==> src/rtl/proc_ctrl_pkg.sv <==
// Shared types and default sizing for the run sequencer.
package proc_ctrl_pkg;

    typedef logic [31:0] word_t;

    typedef enum logic [2:0] {
        IDLE,
        RESET,
        RUN,
        SAMPLE,
        DONE
    } state_t;

    localparam int unsigned DEF_RST_CYCLES = 1;
    localparam int unsigned DEF_CNT_W      = 16;
    localparam int unsigned DEF_SAMP_W     = 8;

endpackage

==> src/rtl/proc_cycle_counter.sv <==
// Loadable down-counter that stops at zero and flags it.
module proc_cycle_counter #(
    parameter int unsigned W = 16
) (
    input  logic         Clk,
    input  logic         Reset,
    input  logic         load,
    input  logic [W-1:0] load_val,
    input  logic         dec,
    output logic         zero
);

    logic [W-1:0] count;

    // Load has priority; decrement holds once zero is reached.
    always_ff @(posedge Clk or posedge Reset) begin
        if (Reset) begin
            count <= '0;
        end else if (load) begin
            count <= load_val;
        end else if (dec && (count != '0)) begin
            count <= count - 1'b1;
        end
    end

    assign zero = (count == '0);

endmodule

==> src/rtl/proc_run_ctrl.sv <==
// Reset/run/check sequencer for the SingleCycleProc core.
module proc_run_ctrl
    import proc_ctrl_pkg::*;
#(
    parameter int unsigned RST_CYCLES = DEF_RST_CYCLES,
    parameter int unsigned CNT_W      = DEF_CNT_W,
    parameter int unsigned SAMP_W     = DEF_SAMP_W
) (
    input  logic              Clk,
    input  logic              Reset,
    input  logic              start,
    input  logic [31:0]       prog_pc,
    input  logic [CNT_W-1:0]  run_cycles,
    input  logic [SAMP_W-1:0] num_samples,
    input  logic              exp_valid,
    input  logic [31:0]       exp_data,
    output logic              exp_ready,
    input  logic [31:0]       dMemOut,
    output logic              proc_reset_l,
    output logic [31:0]       proc_start_pc,
    output logic              busy,
    output logic              done,
    output logic [SAMP_W-1:0] pass_count,
    output logic [SAMP_W-1:0] fail_count,
    output logic              all_passed,
    output logic              mismatch,
    output word_t             mismatch_data,
    output logic              underrun
);

    state_t            state;
    logic [CNT_W-1:0]  run_len;
    logic [SAMP_W-1:0] samp_len;
    logic              ph_zero;
    logic              sm_zero;
    logic              start_acc;
    logic              run_over;
    logic              enter_run;
    logic              enter_sample;
    logic              go_done;
    logic              ph_load;
    logic              ph_dec;
    logic [CNT_W-1:0]  ph_val;
    logic              hit;
    logic [SAMP_W-1:0] pass_nxt;
    logic [SAMP_W-1:0] fail_nxt;

    // Counters hold "cycles remaining minus one", so a phase ends on the cycle its counter reads zero.
    always_comb begin
        start_acc    = (state == IDLE) && start;
        run_over     = ((state == RESET) && ph_zero && (run_len == '0)) ||
                       ((state == RUN) && ph_zero);
        enter_run    = (state == RESET) && ph_zero && (run_len != '0);
        enter_sample = run_over && (samp_len != '0);
        go_done      = (run_over && (samp_len == '0)) || ((state == SAMPLE) && sm_zero);
        ph_load      = start_acc || enter_run;
        ph_dec       = (state == RESET) || (state == RUN);
        ph_val       = enter_run ? (run_len - 1'b1) : CNT_W'(RST_CYCLES - 1);
        hit          = exp_valid && (dMemOut == exp_data);
        pass_nxt     = pass_count;
        fail_nxt     = fail_count;
        if (state == SAMPLE) begin
            if (hit) begin
                if (pass_count != '1) pass_nxt = pass_count + 1'b1;
            end else begin
                if (fail_count != '1) fail_nxt = fail_count + 1'b1;
            end
        end
    end

    proc_cycle_counter #(.W(CNT_W)) u_phase_cnt (
        .Clk      (Clk),
        .Reset    (Reset),
        .load     (ph_load),
        .load_val (ph_val),
        .dec      (ph_dec),
        .zero     (ph_zero)
    );

    proc_cycle_counter #(.W(SAMP_W)) u_sample_cnt (
        .Clk      (Clk),
        .Reset    (Reset),
        .load     (enter_sample),
        .load_val (samp_len - 1'b1),
        .dec      (state == SAMPLE),
        .zero     (sm_zero)
    );

    // Sequencer state and all registered outputs; DONE entry is shared by three paths, so it is applied last.
    always_ff @(posedge Clk or posedge Reset) begin
        if (Reset) begin
            state         <= IDLE;
            run_len       <= '0;
            samp_len      <= '0;
            proc_reset_l  <= 1'b0;
            proc_start_pc <= '0;
            busy          <= 1'b0;
            done          <= 1'b0;
            exp_ready     <= 1'b0;
            mismatch      <= 1'b0;
            underrun      <= 1'b0;
            pass_count    <= '0;
            fail_count    <= '0;
            all_passed    <= 1'b0;
            mismatch_data <= '0;
        end else begin
            done     <= 1'b0;
            mismatch <= 1'b0;
            case (state)
                IDLE: begin
                    proc_reset_l <= 1'b0;
                    if (start) begin
                        proc_start_pc <= prog_pc;
                        run_len       <= run_cycles;
                        samp_len      <= num_samples;
                        pass_count    <= '0;
                        fail_count    <= '0;
                        underrun      <= 1'b0;
                        all_passed    <= 1'b0;
                        busy          <= 1'b1;
                        state         <= RESET;
                    end
                end
                RESET, RUN: begin
                    if (enter_run) begin
                        state        <= RUN;
                        proc_reset_l <= 1'b1;
                    end else if (enter_sample) begin
                        state        <= SAMPLE;
                        proc_reset_l <= 1'b1;
                        exp_ready    <= 1'b1;
                    end
                end
                SAMPLE: begin
                    pass_count <= pass_nxt;
                    fail_count <= fail_nxt;
                    if (!exp_valid) begin
                        underrun <= 1'b1;
                    end else if (!hit) begin
                        mismatch      <= 1'b1;
                        mismatch_data <= dMemOut;
                    end
                end
                DONE: begin
                    state <= IDLE;
                end
                default: begin
                    state <= IDLE;
                end
            endcase
            if (go_done) begin
                state        <= DONE;
                done         <= 1'b1;
                busy         <= 1'b0;
                exp_ready    <= 1'b0;
                proc_reset_l <= 1'b0;
                all_passed   <= (pass_nxt == samp_len);
            end
        end
    end

endmodule
==> config.mk <==
export PLATFORM = asap7
export DESIGN_NAME = proc_run_ctrl
export DESIGN_NICKNAME = d
export VERILOG_FILES = /design/src/rtl/proc_ctrl_pkg.sv /design/src/rtl/proc_cycle_counter.sv /design/src/rtl/proc_run_ctrl.sv
export SDC_FILE = /design/constraint.sdc
export NUM_CORES = 1
export LEC_CHECK = 0
export ABC_AREA = 1
export BUFFER_PORTS_ARGS = -buffer_cell BUFx2_ASAP7_75t_R
export CAP_MARGIN = 25
export CORE_MARGIN = 1.2
export CORE_UTILIZATION = 56
export CORNER = BC
export CTS_CLUSTER_DIAMETER = 5
export DETAILED_ROUTE_END_ITERATION = 6
export PLACE_DENSITY = 0.8
export SYNTH_ARGS = -nofsm -noshare
export SYNTH_HDL_FRONTEND = slang
export SYNTH_SLANG_ARGS = --single-unit
==> constraint.sdc <==
# times in ps, capacitances in fF
create_clock -name Clk -period 430 [get_ports Clk]
set_clock_uncertainty 5 [all_clocks]
set_input_delay 86 -clock Clk [delete_from_list [all_inputs] [get_ports Clk]]
set_output_delay 86 -clock Clk [all_outputs]
set_load 3 [all_outputs]
==> Word-level counts from Yosys, hierarchy flattened <==
Index checks and enable logic that the tools add are counted.
W data, S select, Z words.
{ "op_classes": {"n_reduce_logical": 42, "n_eq_ne": 15, "add_sub_neg": 6, "mux": 37, "bitwise_logic": 1} }
{ "op_table": {"columns": ["operator", "count"], "rows": [
  ["$mux W8", 8],
  ["$mux W16", 3],
  ["$eq A32 B32 Y1", 1],
  ["$logic_not A16 Y1", 2],
  ["$pmux W8 S2", 2],
  ["$reduce_bool A16 Y1", 2],
  ["$sub A16 B1 Y16 const B", 2],
  ["$mux W1", 17],
  ["$add A8 B1 Y8 const B", 2],
  ["$logic_not A8 Y1", 2],
  ["$ne A8 B8 Y1 const B", 2],
  ["$reduce_bool A8 Y1", 2],
  ["$sub A8 B1 Y8 const B", 2],
  ["$reduce_bool A2 Y1", 7],
  ["$mux W3", 4],
  ["$reduce_and A3 Y1", 4],
  ["$logic_and A1 B1 Y1", 11],
  ["$ne A2 B2 Y1 const B", 5],
  ["$pmux W3 S3", 1],
  ["$eq A8 B8 Y1", 1],
  ["$reduce_and A2 Y1", 4],
  ["$eq A3 B2 Y1 const B", 2],
  ["$logic_or A1 B1 Y1", 4],
  ["$ne A4 B4 Y1 const B", 1],
  ["9 further kinds", 10]
]} }
{ "word_totals": {"in_bits": 124, "out_inout_bits": 87, "reg_bits": 138, "elab_cells": 117} }

==> Depth between registers and ports, before layout <==
Gate-level depths: netlist of the first run.
{ "logic_depth": {"depth_word": 9, "mapped_depth": 15, "depth_no_buf": 14} }

==> Modules after synthesis <==
From an unflattened synthesis of the first run, not the netlist that was laid out.
{ "hier_totals": {"hier_cells": 1003, "area_unflattened_um2": 134.573} }
{ "modules_own_cells": {"columns": ["module", "area_per_inst_um2", "n_inst", "seq_area_each_um2", "cells_each"], "rows": [
  ["proc_run_ctrl", 103.139, 1, 43.215, 758],
  ["proc_cycle_counter at u_phase_cnt", 21.666, 1, 6.065, 168],
  ["proc_cycle_counter at u_sample_cnt", 9.769, 1, 3.033, 77]
]} }

==> Worst setup path after synthesis of the first run <==
Ideal clock, no wire load.
{ "synth_path": {"kind": "input to register", "startpoint": "input port exp_data[0]", "endpoint": "register all_passed", "t_arrival_ps": 280.5, "n_path_buf": 0, "slack_ps": 129.5, "cell_stages": 12, "setup_ps": 15.0, "cell_sequence": "XNOR2x2 -> NAND2x1 -> NOR2x1 -> NAND3x1 -> NOR2x1 -> NAND3x1 -> INVx1 -> AOI21x1 -> NOR3x1 -> NOR3x1 -> NAND2x1 -> OAI21x1"} }
{ "synth_via": {"elab_chain_cells": 6} }
{ "synth_lines": {"columns": ["item", "line_no", "rtl"], "rows": [
  ["start, declared", "proc_run_ctrl.sv:16", "input logic [31:0] exp_data,"],
  ["$eq A32 B32 Y1", "proc_run_ctrl.sv:59", "hit = exp_valid && (dMemOut == exp_data);"],
  ["$logic_and A1 B1 Y1", "proc_run_ctrl.sv:59", null],
  ["$mux W8", "proc_run_ctrl.sv:63", "if (hit) begin"],
  ["$mux W8", "proc_run_ctrl.sv:62", "if (state == SAMPLE) begin"],
  ["$eq A8 B8 Y1", "proc_run_ctrl.sv:157", "all_passed <= (pass_nxt == samp_len);"],
  ["$mux W1", "proc_run_ctrl.sv:151", "if (go_done) begin"],
  ["end signal, assigned", "proc_run_ctrl.sv:157", null],
  ["end, declared", "proc_run_ctrl.sv:25", "output logic all_passed,"]
]} }
Every way passes these cells.
A chain may end at the register's enable or synchronous reset.

==> Final worst setup path of the first run <==
{ "layout_path": {"startpoint": "register u_phase_cnt.count[0]", "endpoint": "register u_phase_cnt.count[1]"} }
{ "layout_via": {"elab_chain_cells": 5, "word_cells_on_any_way": 11, "classes_between": "add/sub: 1; mux: 3; reduce/logical: 7"} }
{ "layout_lines": {"columns": ["item", "line_no", "rtl"], "rows": [
  ["start, declared", "proc_cycle_counter.sv:13", "logic [W-1:0] count;"],
  ["start signal, assigned", "proc_cycle_counter.sv:20", "count <= load_val;"],
  ["start signal, assigned", "proc_cycle_counter.sv:22", "count <= count - 1'b1;"],
  ["parallel branches: the longest is 5 deep, another holds $sub A16 B1 Y16", null, null]
]} }
Parallel ways; which one is timed is not known. The select of a mux whose other input is x is not followed.

==> flow_metrics.env, run 1 <==
export IMPL_crit_start="u_phase_cnt.count[0]$_DFFE_PP0P_"
export IMPL_critPathArrivalTime_ps=383
export IMPL_synthSimpleGateAreaFrac=0.255
export IMPL_rsz0062_at_grt="no"
export IMPL_finalCriticalPeriod_ps=340
export IMPL_die_h_um=17.1
export IMPL_maxSlewHeadroom=0.686
export IMPL_worst_path_max_fanout=12
export IMPL_avgRoutedWirePerCell_um=1.96
export IMPL_endpoint_kind="register"
export IMPL_synth_comb_area_leader="simple AND/OR/NAND/NOR gates"
export IMPL_final_area_um2=150
export IMPL_synth_xor_area_frac=0.0568
export IMPL_wl_m4_um=387
export IMPL_synth_warnings=1
export IMPL_start_kind="register"
export IMPL_placed_area_um2=145
export IMPL_cts_sinks=138
export IMPL_hold_violations=0
export IMPL_irDropWorstVdd_uv=2660
export IMPL_hold_class="in -> async"
export IMPL_grt_pass1_vias=8708
export IMPL_cts_root_buf="BUFx4"
export IMPL_setup_viol_count_final=0
export IMPL_holdWs_ps=24.1
export IMPL_gp_congestion=0.569
export IMPL_start_util=0.568
export IMPL_async_flop_share=1.00
export IMPL_avgViaCountPerCell=6.75
export IMPL_ctsResizeCount=0
export IMPL_die_w_um=17.1
export IMPL_synth_distinct_cells=34
export IMPL_core_um2=214
export IMPL_track_usage=0.110
export IMPL_tightest_slew_ps=101
export IMPL_synth_compound_area_share=0.182
export IMPL_grt_start_max_net_pins=69
export IMPL_grt_pass1_wl_um=4290
export IMPL_post_route_drc_count=0
export IMPL_synthFlopType="DFFASRHQNx1"
export IMPL_drt_total_wl_um=2690
export IMPL_final_setup_tns_ps=0
export IMPL_cts_buffers=17
export IMPL_antennaDiodeCount=0
export IMPL_mostFrequentLayoutCell="BUFx2"
export IMPL_synth_seq_cells=138
export IMPL_dr_wl_m3_um=1270
export IMPL_r2r_start="u_phase_cnt.count[0]$_DFFE_PP0P_"
export IMPL_syn_avg_cell_area_um2=0.134
export IMPL_dp_hpwl_um=2100
export IMPL_clk_latency_ps=63
export IMPL_h_tree_depth=4
export IMPL_tritoncts="done"
export IMPL_outcome="complete, no violations"
export IMPL_ys_seq_area_frac=0.430
export IMPL_antenna_left=0
export IMPL_synthCells=909
export IMPL_power_density_nw_per_um2=6100
export IMPL_syn2layout_area_growth_pct=23.4
export IMPL_globalRouteOverflowTotal=0
export IMPL_p_leak_nw=85.9
export IMPL_num_vias=9273
export IMPL_nNetsFinal=1377
export IMPL_drt_iter0_drc=198
export IMPL_fmax_ghz=2.94
export IMPL_synth_fa_ha_area_frac=0
export IMPL_clk_pin_slew_ps=13
export IMPL_drv_cap=0
export IMPL_drt_m2_wl_um=881
export IMPL_portBuffers=210
export IMPL_row_count=54
export IMPL_final_max_slew_viol_count=0
export IMPL_die_area_um2=294
export IMPL_synth_area_um2=122
export IMPL_ios=211
export IMPL_postCtsSetupBuffers=0
export IMPL_clockBufferDepth=2
export IMPL_drive_gt1_frac=0.291
export IMPL_critPathRequiredTime_ps=473
export IMPL_ctsHoldBuffers=0
export IMPL_drt_first_pass_iters=4
export IMPL_finalCritPeriodShare=0.791
export IMPL_utilization=0.701
export IMPL_path_class="reg -> reg"
export IMPL_final_cell_mix="211 x BUFx2, 153 x INVx1, 138 x DFFASRHQNx1, 138 x TIEHIx1, 128 x AO21x1"
[critical path, stage by stage, from the launching register on]
cell and delay [ps]:
DFFASRHQNx1 56, NAND2x2 20, NOR2x2 17, NAND2x2 24
NOR2x2 20, NAND2x2 15, NOR2x1 35, NOR2x1 18
AND2x2 33, INVx1 41, OA21x2 25, AOI22x1 10
[power by group]
group          internal [mW]  switching (mW)  total, mW
Sequential             0.316         0.00186      0.318
Clock                  0.281           0.213      0.494
Combinational         0.0491          0.0547      0.104
[cells by family (layout without fill, tap and decap cells)]
logic type      count (synthesis)  after routing
simple gates                  317            317
flops                         138            138
compound gates                221            221
buf+inv                       189            409
other cells                     1            138
xor+xnor                       43             43
[Yosys cell counts, types with 5 or more instances]
library cell,number,area (um^2)
OR2x2,5,0.437
DFFASRHQNx1,138,52.3
NAND3x1,14,2.25
XOR2x2,31,4.97
NAND2x2,12,1.75
NAND2x1,56,4.90
AND2x2,26,2.27
NOR2x2,9,1.31
NOR3x1,12,1.92
INVx1,154,6.74
OA21x2,14,1.43
AO32x1,17,1.98
AO21x1,128,11.2
OAI21x1,34,3.97
BUFx2,32,2.33
AOI21x1,16,1.87
NOR2x1,74,6.47
AND3x1,95,8.31
XNOR2x2,11,1.76
[flip-flops by register name (all words and copies together) (netlist names), 8 cells and up]
register            count
fail_count              8
mismatch_data          32
pass_count              8
proc_start_pc          32
run_len                16
samp_len                8
u_phase_cnt.count      16
u_sample_cnt.count      8
[final timing paths]
kind	endpoint	slack (ps)	cells past startpoint
min in group Clk	run_len[5]$_DFFE_PP0P_	32	2
worst min register to register	exp_ready$_DFFE_PP0P_	36	1
worst min-delay path	mismatch_data[27]$_DFFE_PP0P_	24	2
worst max-delay path	u_phase_cnt.count[1]$_DFFE_PP0P_	90	11
worst max register to register	u_phase_cnt.count[1]$_DFFE_PP0P_	90	11
max in group asynchronous	u_sample_cnt.count[6]$_DFFE_PP0P_	296	4
[stage by stage]
stage | cells | power, mW | worst slack, ps
2_1_floorplan | 1046 | 0.389 | 81.5
3_3_place_gp | 1341 | 0.427 | 98.8
3_5_place_dp | 1341 | 0.428 | 95.4
4_1_cts | 1373 | 0.917 | 94.7
5_1_grt | 1374 | 0.940 | 82.0
6_report | 1374 | 0.916 | 89.7
[metal layers]
metal  track usage  vias to the layer above  share of wire
M3           0.212                      679           0.47
M1               -                     3513              -
M2           0.231                     4920           0.33
M6               0                        2              0
M7               0                        -              0
M5          0.0420                        4          0.056
M4          0.0612                      155           0.14
[area by class of cell]
type | count | area [um^2]
timing repair buffer | 221 | 16.6
sequential | 138 | 52.3
tap | 108 | 3.15
clock inverter | 11 | 1.02
clock buffer | 21 | 4.08
inverter | 156 | 6.88
multi-input combinational | 581 | 60.1
fill | 1183 | 64.0
tie | 138 | 6.04
Power figures use the tool's default switching activity.
==> inputs of run 2 (changes only) <==
ABC_AREA = 0   (was 1)
CORE_UTILIZATION = 50   (was 56)
PLACE_DENSITY = 0.75   (was 0.8)
clock period = 310 ps   (was 430 ps; I/O delays follow)
==> run 2 against run 1 <==
Effect of this change:
- area after synthesis is 2.2% lower
- largest cell class unchanged
- clock-buffer cell count is 2 lower
- worst setup slack worse by 76 ps
- sequential cell count stayed put
- non-clock buffer count is 43 higher
- design area is 1.4% higher
- cell count is 1.5% lower
- largest power group is now combinational logic
- critical endpoint is now all_passed$_DFFE_PP0P_
- critical path depth is 1 lower
- die area is 8.2% higher
==> flow_metrics.env, run 2 <==
export IMPL_outcome="complete, no violations"
export IMPL_netSwitchingFraction=0.379
export IMPL_endpoint_kind="register"
export IMPL_critPathArrivalTime_ps=337
export IMPL_placed_area_um2=146
export IMPL_gp_congestion=0.586
export IMPL_ctsResizeCount=0
export IMPL_synthTopCellsByArea="DFFASRHQNx1 44%, OA21x2 9.3%, NAND2x1 5.6%, XNOR2x2 5.3%, INVx1 4.3%"
export IMPL_ys_seq_area_frac=0.440
export IMPL_start_kind="register"
export IMPL_grt_start_max_net_pins=88
export IMPL_mostFrequentLayoutCell="BUFx2"
export IMPL_h_tree_depth=4
export IMPL_tightest_slew_ps=139
export IMPL_drt_first_pass_iters=4
export IMPL_drive_gt1_frac=0.447
export IMPL_setup_viol_count_final=0
export IMPL_pwr_share_clk=0.170
export IMPL_drv_cap=0
export IMPL_max_stage_delay_ps=46
export IMPL_hold_class="in -> reg"
export IMPL_cpMaxStageDelayCell="DFFASRHQNx1"
export IMPL_avgRoutedWirePerCell_um=2.04
export IMPL_clockBufferDepth=2
export IMPL_critPathRequiredTime_ps=351
export IMPL_clk_pin_slew_ps=13
export IMPL_tritoncts="done"
export IMPL_p_comb_frac=0.516
export IMPL_rsz0062_at_grt="no"
export IMPL_final_max_slew_viol_count=0
export IMPL_nNetsFinal=1352
export IMPL_grt_pass1_vias=8484
export IMPL_p_leak_nw=85.4
export IMPL_path_class="reg -> reg"
export IMPL_synth_distinct_cells=42
export IMPL_fmax_ghz=3.38
export IMPL_ctsHoldBuffers=0
export IMPL_cts_root_buf="BUFx4"
export IMPL_dp_hpwl_um=2170
export IMPL_cell_internal_pwr_mw=2.48
export IMPL_track_usage=0.105
export IMPL_crit_chain="OR4x1 > OR5x2 > AND2x4 > AND5x2 > BUFx6f > NAND3x2 > XNOR2x2 > AO22x1 > OR5x1 > OAI21x1"
export IMPL_crit_buf_inv=1
export IMPL_die_w_um=17.8
export IMPL_rrSetupSlack_ps=14
export IMPL_final_area_um2=152
export IMPL_drt_total_wl_um=2760
export IMPL_postCtsSetupBuffers=0
export IMPL_syn2layout_area_growth_pct=27.9
export IMPL_power_switching_mw=1.51
export IMPL_multi_input_area_um2=58.9
export IMPL_grt_pass1_wl_um=4340
export IMPL_synth_warnings=1
export IMPL_regArea_um2=52.3
export IMPL_worst_path_max_fanout=3
export IMPL_drt_iter0_drc=273
export IMPL_portBuffers=210
export IMPL_finalCriticalPeriod_ps=296
export IMPL_synth_seq_cells=138
export IMPL_die_area_um2=318
export IMPL_synthFlopType="DFFASRHQNx1"
export IMPL_maxSlewHeadroom=0.566
export IMPL_ys_top_cells_by_count="138 x DFFASRHQNx1, 117 x INVx1, 109 x OA21x2"
export IMPL_power_frac_seq=0.314
export IMPL_cts_buffers=17
export IMPL_final_cell_mix="211 x BUFx2, 138 x DFFASRHQNx1, 138 x TIEHIx1"
export IMPL_post_route_drc_count=0
export IMPL_finalCritPeriodShare=0.955
export IMPL_synth_area_um2=119
export IMPL_antennaDiodeCount=0
export IMPL_yosysTopAreaCellShare=0.440
export IMPL_synthCells=841
export IMPL_reg_top3="mismatch_data (32), proc_start_pc (32)"
export IMPL_irDropWorstVdd_uv=9140
export IMPL_row_count=56
export IMPL_critical_path_top_delay_family="simple AND/OR/NAND/NOR gates"
export IMPL_antenna_left=0
export IMPL_async_flop_share=1.00
export IMPL_ios=211
export IMPL_synth_largest_area_cell="DFFASRHQNx1"
export IMPL_num_vias=9198
export IMPL_cts_sinks=138
export IMPL_globalRouteOverflowTotal=0
export IMPL_clk_latency_ps=63
export IMPL_power_density_nw_per_um2=26200
export IMPL_start_util=0.513
export IMPL_die_h_um=17.8
export IMPL_avgViaCountPerCell=6.80
export IMPL_core_um2=232
export IMPL_fill_cells=1241
export IMPL_synthMostInstantiatedCell="DFFASRHQNx1"
export IMPL_finalPower_mw=3.99
export IMPL_syn_avg_cell_area_um2=0.142
export IMPL_hold_violations=0
## run 2: changes by cell type after synthesis, sizes merged, moves of 18 or more
cell / before / now
OAI21: 34 / 10
XNOR2: 11 / 49
AO21: 128 / 43
AND4: 3 / 21
AND3: 96 / 41
INV: 156 / 118
OR2: 5 / 41
NOR2: 83 / 14
OA21: 14 / 109
## run 2: metal layers
metal,vias to the layer above,GRT usage,wire [um]
M7,-,0,0
M2,4955,0.238,981
M6,0,0,0
M3,682,0.190,1220
M5,2,0.0303,119
M4,130,0.0620,434
M1,3429,-,-
## run 2: final timing paths
path	startpoint	to	cells after the start
setup reg to reg	pass_count[2]$_DFFE_PP0P_	all_passed$_DFFE_PP0P_	10
max in group asynchronous	Reset	proc_start_pc[0]$_DFFE_PP0P_	3
min in group asynchronous	Reset	run_len[10]$_DFFE_PP0P_	2
setup / recovery	pass_count[2]$_DFFE_PP0P_	all_passed$_DFFE_PP0P_	10
hold reg to reg	proc_reset_l$_DFFE_PP0P_	proc_reset_l$_DFFE_PP0P_	1
hold / removal	exp_valid	underrun$_DFFE_PP0P_	2
## run 2: final cells by class
| type | instances | share of cell area |
|---|---|---|
| Inverter | 118 | 0.0342 |
| Multi-Input combinational cell | 551 | 0.387 |
| Tap cell | 112 | 0.0215 |
| Clock buffer | 19 | 0.0241 |
| Tie cell | 138 | 0.0397 |
| Sequential cell | 138 | 0.344 |
| Clock inverter | 13 | 0.0155 |
| Timing Repair Buffer | 264 | 0.135 |
## run 2: logic make-up after synthesis
| group | count (synthesis) | synth area share |
|---|---|---|
| simple gates | 282 | 0.226 |
| compound gates | 205 | 0.181 |
| xor+xnor | 64 | 0.0875 |
| other cells | 1 | 0.000368 |
| buf+inv | 151 | 0.0660 |
| flops | 138 | 0.440 |
## run 2: power by group through the flow
stage	clock [mW]	sequential, mW	combinational [mW]
after floorplan	0	1.30	1.55
after global placement	0	1.26	2.04
after detailed placement	0	1.27	2.05
after CTS	0.683	1.25	2.06
after global routing	0.705	1.27	2.15
final	0.678	1.25	2.06
## run 2: stage by stage
| stage | TNS, ps | utilization | instances | setup slack (ps) | hold slack (ps) |
|---|---|---|---|---|---|
| after global placement | 0 | 0.630 | 1321 | 1.25 | 33.9 |
| final | 0 | 0.657 | 1353 | 14.1 | 4.29 |
| after detailed placement | -1.10 | 0.630 | 1321 | -1.10 | 34.0 |
| after floorplan | 0 | - | 978 | 13.7 | 32.3 |
| after CTS | 0 | 0.657 | 1353 | 15.5 | 3.22 |
| after global routing | 0 | 0.657 | 1353 | 10.2 | 1.10 |
## run 2: worst reg2reg max path: cells and delay by family (launching register included)
family | cells | stage delay [ps]
AND/OR/NAND/NOR | 6 | 159
flip-flops | 1 | 46
AO/OA/AOI/OAI | 2 | 28
XOR/XNOR | 1 | 27
buffers and inverters | 1 | 15
==> inputs of run 3 (changes only) <==
CELL_PAD_IN_SITES_DETAIL_PLACEMENT = 2   (was unset)
CELL_PAD_IN_SITES_GLOBAL_PLACEMENT = 2   (was unset)
CORE_UTILIZATION = 33   (was 50)
PLACE_DENSITY = 0.76   (was 0.75)
==> run 3 against run 2 <==
Effect of this change:
- fmax down 0.37%
- clock-buffer cell count up 6
- power grew 2.1%
- global-route usage shrank 1.8 points
- register-to-register slack about the same
- clock power rose by 9.0%
- sequential share of layout area is 0.21 points lower
- first-iteration DRC count is 52% lower
- via count shrank 0.92%
- critical endpoint is now u_sample_cnt.count[7]$_DFFE_PP0P_
==> flow_metrics.env, run 3 (same netlist as run 2, synthesis figures left out) <==
export IMPL_fin_ws_ps=13.0
export IMPL_multi_input_area_um2=58.9
export IMPL_finalCriticalPeriod_ps=297
export IMPL_r2r_start="run_len[14]$_DFFE_PP0P_"
export IMPL_ios=211
export IMPL_num_vias=9113
export IMPL_drv_cap=0
export IMPL_wl_m4_um=397
export IMPL_utilization=0.435
export IMPL_final_max_slew_viol_count=0
export IMPL_clk_pin_slew_ps=13
export IMPL_cts_sinks=138
export IMPL_reg_top3="mismatch_data (32), proc_start_pc (32)"
export IMPL_drive_gt1_frac=0.449
export IMPL_outcome="complete, no violations"
export IMPL_die_area_um2=458
export IMPL_row_count=69
export IMPL_cpMaxStageDelayCell="DFFASRHQNx1"
export IMPL_antenna_left=0
export IMPL_worst_path_max_fanout=9
export IMPL_hp_start="num_samples[3]"
export IMPL_syn2layout_area_growth_pct=28.7
export IMPL_setup_viol_count_final=0
export IMPL_cell_internal_pwr_mw=2.57
export IMPL_dp_worst_setup_slack_ps=-2.50
export IMPL_critPathArrivalTime_ps=340
export IMPL_grt_pass1_wl_um=4940
export IMPL_track_usage=0.0863
export IMPL_power_switching_mw=1.50
export IMPL_fill_cells=2314
export IMPL_globalRouteOverflowTotal=0
export IMPL_die_w_um=21.4
export IMPL_reg2regPathDepth=9
export IMPL_rrSetupSlack_ps=13
export IMPL_h_tree_depth=4
export IMPL_holdWs_ps=6.39
export IMPL_mostFrequentLayoutCell="BUFx2"
export IMPL_crit_top_cell="AO21x1"
export IMPL_portBuffers=210
export IMPL_hold_path_end="samp_len[3]$_DFFE_PP0P_"
export IMPL_netSwitchingFraction=0.369
export IMPL_grt_start_max_net_pins=88
export IMPL_crit_buf_inv=0
export IMPL_critPathRequiredTime_ps=353
export IMPL_avgViaCountPerCell=6.59
export IMPL_start_util=0.338
export IMPL_clk_latency_ps=64
export IMPL_drt_total_wl_um=3270
export IMPL_path_class="reg -> reg"
export IMPL_hold_class="in -> reg"
export IMPL_max_stage_delay_ps=50
export IMPL_grt_pass1_vias=8928
export IMPL_p_comb_frac=0.511
export IMPL_critical_path_top_delay_family="simple AND/OR/NAND/NOR gates"
export IMPL_irDropWorstVdd_uv=5500
export IMPL_final_cell_mix="212 x BUFx2, 138 x DFFASRHQNx1, 138 x TIEHIx1"
export IMPL_p_leak_nw=86.8
export IMPL_clockBufferDepth=2
export IMPL_hold_path_depth=2
export IMPL_cts_root_buf="BUFx4"
export IMPL_cts_buffers=17
export IMPL_nNetsFinal=1356
export IMPL_drt_m2_wl_um=1250
export IMPL_rr_endpoint="u_sample_cnt.count[7]$_DFFE_PP0P_"
export IMPL_rsz0062_at_grt="no"
export IMPL_hold_violations=0
export IMPL_regArea_um2=52.3
export IMPL_finalCritPeriodShare=0.958
export IMPL_power_density_nw_per_um2=26600
export IMPL_start_kind="register"
export IMPL_endpoint_kind="register"
export IMPL_tightest_slew_ps=136
export IMPL_post_route_drc_count=0
export IMPL_drt_iter0_drc=130
export IMPL_gp_congestion=0.558
export IMPL_ctsResizeCount=0
export IMPL_crit_chain="AND4x1 > AND5x1 > AO21x1 > NAND3x1 > AO21x1 > AND3x2 > AND3x1 > OR3x1 > NAND2x1"
export IMPL_dp_hpwl_um=2580
export IMPL_core_um2=352
export IMPL_tritoncts="done"
export IMPL_pwr_share_clk=0.181
export IMPL_drt_first_pass_iters=3
export IMPL_antennaDiodeCount=0
export IMPL_fmax_ghz=3.37
export IMPL_power_frac_seq=0.308
export IMPL_maxSlewHeadroom=0.574
export IMPL_avgRoutedWirePerCell_um=2.36
export IMPL_dr_wl_m3_um=1490
export IMPL_die_h_um=21.4
[run 3: changes by cell type in the layout (fill, tap and decap cells not counted), moves of 2 or more]
cell,previous run,this run
INVx3,5,3
CKINVDCx6p67,3,0
BUFx12,1,4
BUFx8,0,3
CKINVDCx5p33,2,0
BUFx3,46,48
[run 3: power groups by stage]
stage          combinational (mW)  clock [mW]  sequential [mW]
2_1_floorplan                1.55           0             1.30
3_3_place_gp                 2.07           0             1.26
3_5_place_dp                 2.08           0             1.27
4_1_cts                      2.10       0.751             1.26
5_1_grt                      2.18       0.774             1.27
6_report                     2.08       0.739             1.25
[run 3: area by class of cell]
cell class,count,share of cell area
multi-input cells,551,0.384
flip-flops and latches,138,0.342
repair buffers,268,0.138
inverters,118,0.0340
tie cells,138,0.0394
well taps,138,0.0263
clock buffers,25,0.0320
clock inverters,7,0.00400
[run 3: how the worst max path moves through the flow]
| stage | endpoint | start | depth (start not counted) | slack [ps] |
|---|---|---|---|---|
| 2_1_floorplan | all_passed$_DFFE_PP0P_ | exp_data[21] | 10 | 14 |
| 3_3_place_gp | all_passed$_DFFE_PP0P_ | dMemOut[18] | 11 | 0.1 |
| 3_5_place_dp | all_passed$_DFFE_PP0P_ | dMemOut[0] | 11 | -2 |
| 4_1_cts | u_sample_cnt.count[7]$_DFFE_PP0P_ | run_len[14]$_DFFE_PP0P_ | 9 | 14 |
| 5_1_grt | u_sample_cnt.count[7]$_DFFE_PP0P_ | run_len[14]$_DFFE_PP0P_ | 9 | 6 |
| 6_report | u_sample_cnt.count[7]$_DFFE_PP0P_ | run_len[14]$_DFFE_PP0P_ | 9 | 13 |
[run 3: through the flow]
stage               instance area, um^2  setup TNS (ps)  instances  power (mW)
global route                        153               0       1383        4.23
detailed placement                  148           -2.50       1350        3.35
floorplan                           125               0        978        2.85
CTS                                 153               0       1383        4.10
global placement                    148               0       1350        3.33
finish                              153               0       1383        4.07
[run 3: what timing repair did]
item,CTS,global route
hold buffers,1,0
setup buffers,0,0
hold endpoints to repair,1,0
[run 3: worst register-to-register path: cells and delay by family, from the launching register on]
| kind | cells | stage delay (ps) |
|---|---|---|
| AOI/OAI and AO/OA | 2 | 66 |
| and+or+nand+nor | 7 | 160 |
| DFF | 1 | 50 |
[run 3: per-layer routing]
metal / track usage / vias to the layer above / share of wire
M1: - / 3437 / -
M2: 0.183 / 5092 / 0.38
M3: 0.164 / 460 / 0.46
M4: 0.0552 / 120 / 0.12
M5: 0.0231 / 4 / 0.037
M6: 0 / 0 / 0
M7: 0 / - / 0
